==> src/rtl/uart_pkg.sv <==
// Shared definitions for the 16450-style UART: register offsets, LSR bit
// positions, IIR codes and the TX/RX state encodings.
package uart_pkg;

  localparam logic [2:0] REG_RBR = 3'd0;  // RBR/THR, DLL when DLAB=1
  localparam logic [2:0] REG_IER = 3'd1;  // IER, DLM when DLAB=1
  localparam logic [2:0] REG_IIR = 3'd2;
  localparam logic [2:0] REG_LCR = 3'd3;
  localparam logic [2:0] REG_MCR = 3'd4;  // reserved, reads 0
  localparam logic [2:0] REG_LSR = 3'd5;
  localparam logic [2:0] REG_MSR = 3'd6;  // reserved, reads 0
  localparam logic [2:0] REG_SCR = 3'd7;

  localparam int LSR_DR   = 0;
  localparam int LSR_OE   = 1;
  localparam int LSR_FE   = 3;
  localparam int LSR_THRE = 5;
  localparam int LSR_TEMT = 6;

  localparam logic [7:0] IIR_NONE = 8'h01;
  localparam logic [7:0] IIR_THRE = 8'h02;
  localparam logic [7:0] IIR_RDA  = 8'h04;

  typedef enum logic [1:0] {
    TX_IDLE  = 2'd0,
    TX_START = 2'd1,
    TX_DATA  = 2'd2,
    TX_STOP  = 2'd3
  } tx_state_t;

  typedef enum logic [1:0] {
    RX_IDLE  = 2'd0,
    RX_START = 2'd1,
    RX_DATA  = 2'd2,
    RX_STOP  = 2'd3
  } rx_state_t;

  // Highest-priority pending interrupt: received data beats THR empty.
  function automatic logic [7:0] iir_code(input logic [1:0] ier,
                                          input logic dr,
                                          input logic thre);
    logic [7:0] code;
    if (ier[0] && dr) begin
      code = IIR_RDA;
    end else if (ier[1] && thre) begin
      code = IIR_THRE;
    end else begin
      code = IIR_NONE;
    end
    return code;
  endfunction

endpackage

==> src/rtl/uart_baudgen.sv <==
// 16x oversampling baud tick generator. Counts 0..div-1 and emits a one-clock
// tick on the wrap; a zero divisor halts ticking, clr restarts the count.
module uart_baudgen
  import uart_pkg::*;
(
  input  logic        clk,
  input  logic        rst_n,
  input  logic [15:0] div,
  input  logic        clr,
  output logic        tick
);

  logic [15:0] count_r;
  logic [15:0] count_n_s;
  logic        tick_r;
  logic        tick_n_s;

  // Next counter value and tick; >= keeps a shrunken divisor from overrunning.
  always_comb begin
    count_n_s = 16'd0;
    tick_n_s  = 1'b0;
    if (clr) begin
      count_n_s = 16'd0;
      tick_n_s  = 1'b0;
    end else if (div == 16'd0) begin
      count_n_s = 16'd0;
      tick_n_s  = 1'b0;
    end else if (count_r >= (div - 16'd1)) begin
      count_n_s = 16'd0;
      tick_n_s  = 1'b1;
    end else begin
      count_n_s = count_r + 16'd1;
      tick_n_s  = 1'b0;
    end
  end

  // Counter and tick registers.
  always_ff @(posedge clk or negedge rst_n) begin
    if (!rst_n) begin
      count_r <= 16'd0;
      tick_r  <= 1'b0;
    end else begin
      count_r <= count_n_s;
      tick_r  <= tick_n_s;
    end
  end

  assign tick = tick_r;

endmodule

==> src/rtl/uart_16450.sv <==
// 16450-compatible UART register subset: fixed 8N1, single-byte THR/RBR,
// 16x oversampled receiver and a level interrupt, on the memory_io strobes.
module uart_16450
  import uart_pkg::*;
#(
  parameter logic [15:0] DEFAULT_DIV = 16'd27
) (
  input  logic       clk,
  input  logic       rst_n,
  input  logic [2:0] addr,
  input  logic [7:0] wdata,
  output logic [7:0] rdata,
  input  logic       ce,
  input  logic       we,
  input  logic       re,
  input  logic       rx,
  output logic       tx,
  output logic       irq
);

  logic       wr_s, rd_s, wr_prev_r, rd_prev_r, wr_edge_s, rd_edge_s;
  logic       dlab_s, thr_wr_s, dl_wr_s, rbr_rd_s, lsr_rd_s;
  logic [1:0] ier_r;
  logic [7:0] lcr_r, scr_r, dll_r, dlm_r, rbr_r, thr_r, lsr_s;
  logic       dr_r, oe_r, fe_r, thre_r, temt_s, irq_r, tick_s;

  tx_state_t  tx_state_r, tx_state_n_s;
  logic [3:0] tx_tcnt_r;
  logic [2:0] tx_bit_r;
  logic [7:0] tx_shift_r;
  logic       tx_r, tx_load_s;

  rx_state_t  rx_state_r, rx_state_n_s;
  logic       rx_meta_r, rx_sync_r, rx_load_s;
  logic [3:0] rx_tcnt_r;
  logic [2:0] rx_bit_r;
  logic [7:0] rx_shift_r;

  // Side effects fire only on the first clock of a qualified strobe.
  assign wr_s      = ce & we;
  assign rd_s      = ce & re;
  assign wr_edge_s = wr_s & ~wr_prev_r;
  assign rd_edge_s = rd_s & ~rd_prev_r;
  assign dlab_s    = lcr_r[7];
  assign thr_wr_s  = wr_edge_s & (addr == REG_RBR) & ~dlab_s;
  assign dl_wr_s   = wr_edge_s & dlab_s & ((addr == REG_RBR) | (addr == REG_IER));
  assign rbr_rd_s  = rd_edge_s & (addr == REG_RBR) & ~dlab_s;
  assign lsr_rd_s  = rd_edge_s & (addr == REG_LSR);
  assign temt_s    = thre_r & (tx_state_r == TX_IDLE);

  uart_baudgen u_baudgen (
    .clk   (clk),
    .rst_n (rst_n),
    .div   ({dlm_r, dll_r}),
    .clr   (dl_wr_s),
    .tick  (tick_s)
  );

  // Previous-strobe flags and the two-flop rx synchroniser.
  always_ff @(posedge clk or negedge rst_n) begin
    if (!rst_n) begin
      wr_prev_r <= 1'b0;
      rd_prev_r <= 1'b0;
      rx_meta_r <= 1'b1;
      rx_sync_r <= 1'b1;
    end else begin
      wr_prev_r <= wr_s;
      rd_prev_r <= rd_s;
      rx_meta_r <= rx;
      rx_sync_r <= rx_meta_r;
    end
  end

  // Register writes, THR handshake, receive status flags and the interrupt.
  always_ff @(posedge clk or negedge rst_n) begin
    if (!rst_n) begin
      ier_r  <= 2'd0;
      lcr_r  <= 8'd0;
      scr_r  <= 8'd0;
      dll_r  <= DEFAULT_DIV[7:0];
      dlm_r  <= DEFAULT_DIV[15:8];
      thr_r  <= 8'd0;
      thre_r <= 1'b1;
      rbr_r  <= 8'd0;
      dr_r   <= 1'b0;
      oe_r   <= 1'b0;
      fe_r   <= 1'b0;
      irq_r  <= 1'b0;
    end else begin
      if (wr_edge_s) begin
        case (addr)
          REG_RBR: if (dlab_s) dll_r <= wdata;
          REG_IER: if (dlab_s) dlm_r <= wdata; else ier_r <= wdata[1:0];
          REG_LCR: lcr_r <= wdata;
          REG_SCR: scr_r <= wdata;
          default: ;
        endcase
      end
      // A write while THRE=0 (including the transfer clock) is dropped.
      if (tx_load_s) begin
        thre_r <= 1'b1;
      end else if (thr_wr_s && thre_r) begin
        thr_r  <= wdata;
        thre_r <= 1'b0;
      end
      // A completing frame beats a same-clock RBR/LSR read.
      if (rx_load_s) begin
        rbr_r <= rx_shift_r;
        dr_r  <= 1'b1;
      end else if (rbr_rd_s) begin
        dr_r  <= 1'b0;
      end
      if (rx_load_s && dr_r) oe_r <= 1'b1;
      else if (lsr_rd_s)     oe_r <= 1'b0;
      if (rx_load_s && !rx_sync_r) fe_r <= 1'b1;
      else if (lsr_rd_s)           fe_r <= 1'b0;
      irq_r <= (ier_r[0] & dr_r) | (ier_r[1] & thre_r);
    end
  end

  // TX next-state logic.
  always_comb begin
    tx_state_n_s = tx_state_r;
    tx_load_s    = 1'b0;
    case (tx_state_r)
      TX_IDLE: begin
        if (!thre_r) begin
          tx_state_n_s = TX_START;
          tx_load_s    = 1'b1;
        end else begin
          tx_state_n_s = TX_IDLE;
        end
      end
      TX_START: begin
        if (tick_s && (tx_tcnt_r == 4'd15)) tx_state_n_s = TX_DATA;
        else tx_state_n_s = TX_START;
      end
      TX_DATA: begin
        if (tick_s && (tx_tcnt_r == 4'd15) && (tx_bit_r == 3'd7)) tx_state_n_s = TX_STOP;
        else tx_state_n_s = TX_DATA;
      end
      TX_STOP: begin
        if (tick_s && (tx_tcnt_r == 4'd15)) tx_state_n_s = TX_IDLE;
        else tx_state_n_s = TX_STOP;
      end
      default: tx_state_n_s = TX_IDLE;
    endcase
  end

  // TX state register.
  always_ff @(posedge clk or negedge rst_n) begin
    if (!rst_n) tx_state_r <= TX_IDLE;
    else        tx_state_r <= tx_state_n_s;
  end

  // TX shifter and line driver; tx_r always holds the bit now on the wire.
  always_ff @(posedge clk or negedge rst_n) begin
    if (!rst_n) begin
      tx_tcnt_r  <= 4'd0;
      tx_bit_r   <= 3'd0;
      tx_shift_r <= 8'd0;
      tx_r       <= 1'b1;
    end else begin
      case (tx_state_r)
        TX_IDLE: begin
          tx_tcnt_r <= 4'd0;
          tx_bit_r  <= 3'd0;
          if (tx_load_s) begin
            tx_shift_r <= thr_r;
            tx_r       <= 1'b0;
          end else begin
            tx_r       <= 1'b1;
          end
        end
        default: begin
          if (tick_s) begin
            tx_tcnt_r <= tx_tcnt_r + 4'd1;
            if (tx_tcnt_r == 4'd15) begin
              if (tx_state_r == TX_START) begin
                tx_r <= tx_shift_r[0];
              end else if ((tx_state_r == TX_DATA) && (tx_bit_r != 3'd7)) begin
                tx_r       <= tx_shift_r[1];
                tx_shift_r <= {1'b0, tx_shift_r[7:1]};
                tx_bit_r   <= tx_bit_r + 3'd1;
              end else begin
                tx_r <= 1'b1;
              end
            end
          end
        end
      endcase
    end
  end

  // RX next-state logic; the start bit is re-checked at mid-bit.
  always_comb begin
    rx_state_n_s = rx_state_r;
    rx_load_s    = 1'b0;
    case (rx_state_r)
      RX_IDLE: begin
        if (!rx_sync_r) rx_state_n_s = RX_START;
        else rx_state_n_s = RX_IDLE;
      end
      RX_START: begin
        if (tick_s && (rx_tcnt_r == 4'd7)) rx_state_n_s = rx_sync_r ? RX_IDLE : RX_DATA;
        else rx_state_n_s = RX_START;
      end
      RX_DATA: begin
        if (tick_s && (rx_tcnt_r == 4'd15) && (rx_bit_r == 3'd7)) rx_state_n_s = RX_STOP;
        else rx_state_n_s = RX_DATA;
      end
      RX_STOP: begin
        if (tick_s && (rx_tcnt_r == 4'd15)) begin
          rx_state_n_s = RX_IDLE;
          rx_load_s    = 1'b1;
        end else begin
          rx_state_n_s = RX_STOP;
        end
      end
      default: rx_state_n_s = RX_IDLE;
    endcase
  end

  // RX state register.
  always_ff @(posedge clk or negedge rst_n) begin
    if (!rst_n) rx_state_r <= RX_IDLE;
    else        rx_state_r <= rx_state_n_s;
  end

  // RX tick/bit counters and data shifter (LSB arrives first).
  always_ff @(posedge clk or negedge rst_n) begin
    if (!rst_n) begin
      rx_tcnt_r  <= 4'd0;
      rx_bit_r   <= 3'd0;
      rx_shift_r <= 8'd0;
    end else begin
      case (rx_state_r)
        RX_IDLE: begin
          rx_tcnt_r <= 4'd0;
          rx_bit_r  <= 3'd0;
        end
        RX_START: begin
          if (tick_s) rx_tcnt_r <= (rx_tcnt_r == 4'd7) ? 4'd0 : rx_tcnt_r + 4'd1;
        end
        RX_DATA: begin
          if (tick_s) begin
            rx_tcnt_r <= rx_tcnt_r + 4'd1;
            if (rx_tcnt_r == 4'd15) begin
              rx_shift_r <= {rx_sync_r, rx_shift_r[7:1]};
              rx_bit_r   <= rx_bit_r + 3'd1;
            end
          end
        end
        default: begin
          if (tick_s) rx_tcnt_r <= rx_tcnt_r + 4'd1;
        end
      endcase
    end
  end

  // Line status assembly.
  always_comb begin
    lsr_s           = 8'h00;
    lsr_s[LSR_DR]   = dr_r;
    lsr_s[LSR_OE]   = oe_r;
    lsr_s[LSR_FE]   = fe_r;
    lsr_s[LSR_THRE] = thre_r;
    lsr_s[LSR_TEMT] = temt_s;
  end

  // Read mux: purely a function of addr and DLAB, no side effects.
  always_comb begin
    rdata = 8'h00;
    case (addr)
      REG_RBR: rdata = dlab_s ? dll_r : rbr_r;
      REG_IER: rdata = dlab_s ? dlm_r : {6'd0, ier_r};
      REG_IIR: rdata = iir_code(ier_r, dr_r, thre_r);
      REG_LCR: rdata = lcr_r;
      REG_MCR: rdata = 8'h00;
      REG_LSR: rdata = lsr_s;
      REG_MSR: rdata = 8'h00;
      REG_SCR: rdata = scr_r;
      default: rdata = 8'h00;
    endcase
  end

  assign tx  = tx_r;
  assign irq = irq_r;

endmodule

==> config.mk <==
export PLATFORM = ihp-sg13g2
export DESIGN_NAME = uart_16450
export DESIGN_NICKNAME = d
export VERILOG_FILES = /design/src/rtl/uart_pkg.sv /design/src/rtl/uart_baudgen.sv /design/src/rtl/uart_16450.sv
export SDC_FILE = /design/constraint.sdc
export NUM_CORES = 1
export LEC_CHECK = 0
export BUFFER_PORTS_ARGS = -buffer_cell sg13g2_buf_2
export CORE_UTILIZATION = 45
export DETAILED_ROUTE_END_ITERATION = 6
export PLACE_DENSITY_LB_ADDON = 0.25
export SYNTH_ARGS = -nofsm -noshare
export SYNTH_HDL_FRONTEND = slang
export SYNTH_SLANG_ARGS = --single-unit
==> constraint.sdc <==
create_clock -name clk -period 3.6 [get_ports clk]
set_input_delay 1.08 -clock clk [delete_from_list [all_inputs] [get_ports clk]]
set_output_delay 1.08 -clock clk [all_outputs]
set_load 0.03 [all_outputs]
==> impl_metrics.json, run 1 <==
{
  "status": "finished, violations left",
  "failed_checks": "max-fanout violations",
  "fill_cells": 1305,
  "cts_resized": 0,
  "end_kind": "output port",
  "drc": 0,
  "die_w_um": 189.4,
  "synth_top_area_share_pct": 50.66,
  "tns_ps": 0,
  "syn_avg_cell_area_um2": 17.37,
  "worstPathRequired_ps": 2520,
  "drv_cap": 0,
  "antenna_found_initial": 0,
  "grt_setup_unrepaired": "no",
  "critPathKind": "in2out",
  "final_layout_size_suffix_gt1_share_pct": 8.859,
  "cp_max_fo": 8,
  "synth_warnings": 1,
  "grt_max_degree": 17,
  "ios": 27,
  "design_power_total_w": 0.003428,
  "period_share_pct": 88.98,
  "ir_drop_uv": 3590,
  "switching_share_pct": 19.83,
  "finalHoldViolations": 0,
  "clockBufferDepth": 2,
  "io_buffers": 26,
  "powerDensity_mw_per_mm2": 294.0,
  "p_seq_share_pct": 58.9,
  "viasPerCell": 6.581,
  "grt_pass1_vias": 4525,
  "final_max_slew_viol_count": 0,
  "net-switching-power_w": 0.0006797,
  "hold_ws_ps": 195.7,
  "antenna_cells": 0,
  "synth_top_area_cell": "dfrbpq_1",
  "cts_hold_buf": 0,
  "numCtsBuffers": 17,
  "start_util_pct": 46.07,
  "final_common_cell": "dfrbpq_1",
  "synth_cells": 618,
  "clock.fmax_mhz": 312.2,
  "start_kind": "input port",
  "detail-route-antenna-nets": 0,
  "p_int_w": 0.002747,
  "p_comb_share_pct": 11.8,
  "final-setup-viol-count": 0,
  "grt-ovfl-total": 0,
  "avgRoutedWirePerCell_um": 26.91,
  "clk_latency_ps": 300,
  "ys_top_cells_by_area": "dfrbpq_1 51%, mux2_1 10%, o21ai_1 4.0%",
  "cts_tree": "done",
  "vias": 4383,
  "syn_nets": 635,
  "fin_crit_ps": 3203,
  "dieArea_mm2": 0.03589,
  "stdcell_area_mm2": 0.01166,
  "die_y_um": 189.4,
  "rows": 40,
  "place_congestion": 0.4746,
  "skew_ps": 5.325,
  "power_leakage_nw": 792.2,
  "drt-pass1-iter-count": 4,
  "drt-initial-drc-count": 313,
  "synth_seq_cells": 111,
  "worstMarginPinSlew_ps": 526.1,
  "area_delta_synth_final_pct": 8.620,
  "crit_arrival_ps": 2120,
  "grt_usage_pct": 7.038,
  "cts.sinks": 111,
  "htreeDepth": 4,
  "clock_tree.root_cell": "buf_8",
  "core_mm2": 0.02330,
  "syn_area_mm2": 0.01073,
  "placed_area_mm2": 0.01090,
  "hpwl_mm": 13.82,
  "wl_mm": 17.93,
  "hp-class": "reg2reg",
  "clk_pin_slew_ps": 30,
  "drv_fanout": 1,
  "finalNetCount": 684,
  "synth_seq_area_share_pct": 50.66,
  "ys_types": 33,
  "grt_pass1_wl_mm": 29.40,
  "relSlewSlack_pct": 79.02,
  "tap_cells": 0,
  "clkPwrFrac_pct": 29.3,
  "layout_common_cells": "111 x dfrbpq_1, 62 x mux2_1, 50 x nand2_1",
  "post-cts-setup-buffers": 0
}
-- routing by layer --
layer | wire length [um] | share of wire (%) | vias to the layer above | global-route usage, %
Metal1 | - | - | 2300 | -
Metal2 | 9692 | 54 | 2018 | 18.02
Metal3 | 7929 | 44 | 65 | 10.90
Metal4 | 302 | 1.7 | 0 | 0
Metal5 | 0 | 0 | - | 0
-- through the flow --
| stage | cells | utilization (%) | worst slack [ps] |
|---|---|---|---|
| 6_report | 666 | 50.05 | 396.8 |
| 5_1_grt | 666 | 50.05 | 305.8 |
| 4_1_cts | 666 | 50.05 | 430.8 |
| 3_5_place_dp | 648 | 46.81 | 435.0 |
| 3_3_place_gp | 648 | 46.81 | 488.8 |
| 2_1_floorplan | 618 | - | 466.8 |
-- power groups by stage --
stage                     Sequential [W]  Combinational [W]  Clock [W]
after floorplan                  0.00196           0.000360          0
after global placement           0.00203           0.000390          0
after detailed placement         0.00203           0.000402          0
after CTS                        0.00202           0.000405    0.00102
after global routing             0.00204           0.000450    0.00106
final                            0.00202           0.000404    0.00101
-- Yosys cell counts --
master / count
nand2_1: 50
and2_1: 12
nand3_1: 18
nand3b_1: 4
buf_8: 2
o21ai_1: 47
dfrbpq_1: 111
a21o_1: 9
mux2_1: 62
buf_4: 3
xnor2_1: 25
or2_1: 5
or3_1: 3
and3_1: 2
nor3_2: 4
nor4_2: 1
buf_2: 1
and4_1: 2
or4_1: 3
a21oi_1: 31
inv_1: 36
buf_16: 1
a221oi_1: 7
nand2b_1: 15
nor4_1: 2
nor3_1: 17
nor2_2: 11
nor2_1: 45
a22oi_1: 22
xor2_1: 7
buf_1: 38
nor2b_1: 14
nand4_1: 8
-- path summary, 6_finish.rpt --
check	startpoint	endpoint	slack (ps)	cells past startpoint
setup / recovery	addr[0]	rdata[1]	400	8
hold / removal	rx_meta_r	rx_sync_r	200	0
setup reg to reg	dll_r[1]	u_baudgen.tick	1090	10
hold reg to reg	rx_meta_r	rx_sync_r	200	0
max in group asynchronous	rst_n	u_baudgen.count_r[13]	1840	4
min in group asynchronous	rst_n	dll_r[2]	1030	1
-- kinds of logic (layout without fill, tap and decap cells) --
family / count (synthesis) / count (layout) / synth area share (%)
AOI/OAI and AO/OA: 116 / 116 / 10.83
xor gates and xnor gates: 32 / 32 / 4.328
buffers and inverters: 81 / 129 / 5.748
DFF: 111 / 111 / 50.66
muxes: 62 / 62 / 10.48
and+or+nand+nor: 216 / 216 / 17.95
-- critical path, cell delays in order --
cell	delay (ps)
buf_2	80
buf_1	140
nand2_1	140
nor3_2	250
a22oi_1	150
o21ai_1	80
nand2b_1	100
buf_2	110
-- flip-flops by register name, indices dropped and copies added, names as in the netlist, 2 cells and up --
register,flops
dll_r,8
dlm_r,8
ier_r,2
lcr_r,8
rbr_r,8
rx_bit_r,3
rx_shift_r,8
rx_state_r,2
rx_tcnt_r,4
scr_r,8
thr_r,8
tx_bit_r,3
tx_shift_r,8
tx_state_r,2
tx_tcnt_r,4
u_baudgen.count_r,16
-- cell type report --
class	count	area [um2]	share of cell area [%]
Multi-Input combinational cell	426	4679	40.13
Clock buffer	17	749.3	6.427
Clock inverter	1	5.443	0.04669
Inverter	36	196.0	1.681
Timing Repair Buffer	75	591.5	5.073
Sequential cell	111	5438	46.64
(Power assumes the default switching activity.)
==> run 2, diff against run 1 <==
--- a/config.mk
+++ b/config.mk
@@ -6,7 +6,8 @@
 export NUM_CORES = 1
 export LEC_CHECK = 0
 export BUFFER_PORTS_ARGS = -buffer_cell sg13g2_buf_2
-export CORE_UTILIZATION = 45
+export CORE_ASPECT_RATIO = 1.1
+export CORE_UTILIZATION = 30
 export DETAILED_ROUTE_END_ITERATION = 6
 export PLACE_DENSITY_LB_ADDON = 0.25
 export SYNTH_ARGS = -nofsm -noshare
==> impl_metrics.json, run 2 (synthesis gave the netlist of run 1 again) <==
{
  "final_common_cell": "dfrbpq_1",
  "p_seq_share_pct": 58.6,
  "route.metal4.wl_um": 615,
  "crit_arrival_ps": 2010,
  "wl_metal2_mm": 10.24,
  "clkPwrFrac_pct": 29.5,
  "viasPerCell": 6.769,
  "finalNetCount": 681,
  "detail-route-antenna-nets": 0,
  "cp_max_fo": 8,
  "core_mm2": 0.03538,
  "failed_checks": "max-fanout violations",
  "clock_tree.root_cell": "buf_8",
  "final_max_slew_viol_count": 0,
  "hp-class": "reg2reg",
  "tns_ps": 0,
  "grt_usage_pct": 5.171,
  "grt_pass1_wl_mm": 30.12,
  "relSlewSlack_pct": 75.19,
  "antenna_found_initial": 0,
  "hpwl_mm": 14.79,
  "end_kind": "output port",
  "setup_slack_ps": 511.7,
  "htreeDepth": 4,
  "grt-ovfl-total": 0,
  "cts_tree": "done",
  "wl_mm": 19.19,
  "ir_drop_uv": 5321,
  "hold_ws_ps": 192.2,
  "clockBufferDepth": 2,
  "skew_ps": 5.933,
  "start_util_pct": 30.34,
  "status": "finished, violations left",
  "period_share_pct": 85.79,
  "clock.fmax_mhz": 323.8,
  "grt_setup_unrepaired": "no",
  "drc": 0,
  "cts_hold_buf": 0,
  "clk_latency_ps": 300,
  "p_int_w": 0.002748,
  "tap_cells": 0,
  "layout_common_cells": "111 x dfrbpq_1, 62 x mux2_1, 50 x nand2_1",
  "area_delta_synth_final_pct": 8.452,
  "io_buffers": 26,
  "powerDensity_mw_per_mm2": 295.7,
  "placed_area_mm2": 0.01089,
  "post-cts-setup-buffers": 0,
  "drv_cap": 0,
  "start_kind": "input port",
  "dieArea_mm2": 0.05026,
  "design_power_total_w": 0.003442,
  "avgRoutedWirePerCell_um": 28.94,
  "largest_reg_flops": 16,
  "grt_max_degree": 17,
  "final-setup-viol-count": 0,
  "ios": 27,
  "finalHoldViolations": 0,
  "power_leakage_nw": 1543,
  "p_comb_share_pct": 11.9,
  "worstMarginPinSlew_ps": 622.0,
  "vias": 4488,
  "metal3WireLength_mm": 8.326,
  "critPathKind": "in2out",
  "drv_fanout": 1,
  "cts_resized": 0,
  "grt_pass1_vias": 4567,
  "switching_share_pct": 20.13,
  "fin_crit_ps": 3088,
  "net-switching-power_w": 0.0006928,
  "clk_pin_slew_ps": 30,
  "post-place-ws_ps": 520.6,
  "antenna_cells": 0,
  "place_congestion": 0.4662,
  "die_w_um": 215.4,
  "final_layout_size_suffix_gt1_share_pct": 9.201,
  "worstPathRequired_ps": 2520,
  "die_y_um": 233.4,
  "stdcell_area_mm2": 0.01164,
  "numCtsBuffers": 17,
  "rows": 52,
  "drt-initial-drc-count": 262,
  "regMostFlops": "u_baudgen.count_r",
  "cts.sinks": 111,
  "drt-pass1-iter-count": 4
}
==> run 2: cell count changes in the layout (fill, tap and decap cells not counted), sizes merged <==
| cell | previous run | this run |
|---|---|---|
| buf | 92 | 89 |
==> run 2: final cells by class <==
cell class              count  area [um2]
repair buffers             72       573.4
inverters                  36       196.0
clock inverters             1       5.443
clock buffers              17       749.3
fillers                  2282       23740
multi-input cells         426        4679
flip-flops and latches    111        5438
==> run 2: power by group through the flow <==
stage / clock (W) / combinational, W / sequential [W]
global placement: 0 / 0.000401 / 0.00203
detailed placement: 0 / 0.000409 / 0.00203
global route: 0.00107 / 0.000454 / 0.00204
CTS: 0.00103 / 0.000413 / 0.00202
floorplan: 0 / 0.000360 / 0.00196
finish: 0.00102 / 0.000411 / 0.00202
==> run 2: metrics by stage <==
stage          instances  utilization (%)
3_5_place_dp         645            30.77
4_1_cts              663            32.90
2_1_floorplan        618                -
5_1_grt              663            32.90
6_report             663            32.90
3_3_place_gp         645            30.77
==> run 2: worst paths after layout <==
path	from	to	slack (ps)	depth (start not counted)
worst max-delay path	addr[2]	rdata[1]	510	7
worst min-delay path	rx_meta_r	rx_sync_r	190	0
worst max register to register	dll_r[1]	u_baudgen.tick	1020	11
worst min register to register	rx_meta_r	rx_sync_r	190	0
max in group asynchronous	rst_n	rx_tcnt_r[2]	1740	5
min in group asynchronous	rst_n	dll_r[7]	1030	1
==> run 2: critical path, cell delays in order <==
cell and delay [ps]:
buf_2 90, buf_1 170, nor3_2 240, a22oi_1 160, o21ai_1 70, nand2b_1 80, buf_2 110
==> run 2: metal layers <==
layer,track usage [%],up-vias,share of wire (%)
Metal5,0,-,0.036
Metal1,-,2304,-
Metal4,0.05160,2,3.2
Metal2,12.96,2070,53
Metal3,8.103,112,43
==> run 3, diff against run 2 <==
--- a/config.mk
+++ b/config.mk
@@ -6,6 +6,8 @@
 export NUM_CORES = 1
 export LEC_CHECK = 0
 export BUFFER_PORTS_ARGS = -buffer_cell sg13g2_buf_2
+export CELL_PAD_IN_SITES_DETAIL_PLACEMENT = 1
+export CELL_PAD_IN_SITES_GLOBAL_PLACEMENT = 2
 export CORE_ASPECT_RATIO = 1.1
 export CORE_UTILIZATION = 30
 export DETAILED_ROUTE_END_ITERATION = 6
==> impl_metrics.json, run 3 (synthesis gave the netlist of run 1 again) <==
{
  "status": "finished, violations left",
  "failed_checks": "max-fanout violations",
  "layout_common_cells": "111 x dfrbpq_1, 62 x mux2_1, 50 x nand2_1",
  "tap_cells": 0,
  "finalHoldViolations": 0,
  "htreeDepth": 4,
  "critPathKind": "in2out",
  "viasPerCell": 6.521,
  "crit_arrival_ps": 2100,
  "power_leakage_nw": 1488,
  "design_power_total_w": 0.003454,
  "skew_ps": 3.723,
  "p_seq_share_pct": 58.6,
  "place_congestion": 0.4594,
  "die_w_um": 215.4,
  "cts.sinks": 111,
  "cts_tree": "done",
  "regMostFlops": "u_baudgen.count_r",
  "drv_cap": 0,
  "fin_crit_ps": 3179,
  "io_buffers": 26,
  "ff2ff_setup_slack_ps": 1100,
  "hp-class": "reg2reg",
  "worstMarginPinSlew_ps": 635.4,
  "final_common_cell": "dfrbpq_1",
  "clock.fmax_mhz": 314.5,
  "grt_max_degree": 17,
  "grt_usage_pct": 5.768,
  "cts_resized": 0,
  "area_delta_synth_final_pct": 8.485,
  "post-place-cells": 646,
  "powerDensity_mw_per_mm2": 296.7,
  "die_y_um": 233.4,
  "final-setup-viol-count": 0,
  "cp_max_fo": 8,
  "ir_drop_uv": 4211,
  "avgRoutedWirePerCell_um": 31.35,
  "wl_mm": 20.82,
  "worstPathRequired_ps": 2520,
  "net-switching-power_w": 0.0007054,
  "critPathMaxStageDelay_ps": 250,
  "grt_pass1_vias": 4744,
  "p_comb_share_pct": 11.9,
  "post-cts-setup-buffers": 0,
  "p_int_w": 0.002748,
  "tns_ps": 0,
  "hpwl_mm": 16.22,
  "clk_latency_ps": 300,
  "dieArea_mm2": 0.05026,
  "grt-ovfl-total": 0,
  "final_max_slew_viol_count": 0,
  "final_cells": 664,
  "drv_fanout": 1,
  "drt-pass1-iter-count": 4,
  "cts_hold_buf": 0,
  "drt-initial-drc-count": 134,
  "relSlewSlack_pct": 74.66,
  "largest_reg_flops": 16,
  "start_util_pct": 30.34,
  "numCtsBuffers": 17,
  "clkPwrFrac_pct": 29.5,
  "grt_setup_unrepaired": "no",
  "clock_tree.root_cell": "buf_8",
  "finalNetCount": 682,
  "drc": 0,
  "clk_pin_slew_ps": 30,
  "start_kind": "input port",
  "switching_share_pct": 20.42,
  "hold_ws_ps": 199.2,
  "period_share_pct": 88.31,
  "worstPathCellList": "buf_2 -> buf_1 -> nand2_1 -> nor3_2 -> a22oi_1 -> o21ai_1 -> nand2b_1 -> buf_2",
  "detail-route-antenna-nets": 0,
  "antenna_found_initial": 0,
  "end_kind": "output port",
  "clockBufferDepth": 2,
  "cpMaxStageDelayCell": "nor3_2",
  "ios": 27,
  "vias": 4330,
  "antenna_cells": 0,
  "grt_pass1_wl_mm": 32.95,
  "final_layout_size_suffix_gt1_share_pct": 8.886,
  "rows": 52,
  "core_mm2": 0.03538,
  "critPathMostFrequentCell": "buf_2"
}
run 3: cell count changes in the layout (fill, tap and decap cells not counted), sizes merged:
| cell | delta |
|---|---|
| buf | +1 |
run 3: per-layer routing:
layer | track usage, % | part of all wire (%) | up-vias | wire length, um
Metal1 | - | - | 2304 | -
Metal5 | 0 | 0 | - | 0
Metal3 | 8.741 | 42 | 26 | 8727
Metal2 | 14.89 | 57 | 2000 | 11930
Metal4 | 0 | 0.78 | 0 | 162
run 3: path summary, 6_finish.rpt:
check	from	end	cells past startpoint
setup / recovery	addr[0]	rdata[1]	8
hold / removal	rx_meta_r	rx_sync_r	0
setup reg to reg	dll_r[1]	u_baudgen.tick	10
hold reg to reg	rx_meta_r	rx_sync_r	0
max in group asynchronous	rst_n	lcr_r[0]	4
min in group asynchronous	rst_n	wr_prev_r	1
run 3: cell type report:
cell class	count	area (um2)
Clock buffer	17	749.3
Clock inverter	1	5.443
Fill cell	2473	23740
Inverter	36	196.0
Multi-Input combinational cell	426	4679
Sequential cell	111	5438
Timing Repair Buffer	73	577.0
run 3: power groups by stage:
stage          clock network [W]  logic (W)  registers (W)
4_1_cts                  0.00105   0.000420        0.00203
3_5_place_dp                   0   0.000418        0.00204
6_report                 0.00102   0.000412        0.00202
3_3_place_gp                   0   0.000406        0.00204
5_1_grt                  0.00109   0.000466        0.00205
2_1_floorplan                  0   0.000360        0.00196
run 3: stage by stage:
step	utilization (%)	setup slack, ps	instance area [um2]
floorplan	-	466.8	10730
global placement	30.78	430.5	10890
detailed placement	30.78	428.8	10890
CTS	32.91	421.9	11640
global route	32.91	313.7	11640
finish	32.91	420.8	11640
run 3: worst max-delay path, delay by kind of cell:
kind	cells	cell delay (ps)
AND/OR/NAND/NOR	3	470
AO/OA/AOI/OAI	2	210
buffers and inverters	3	350
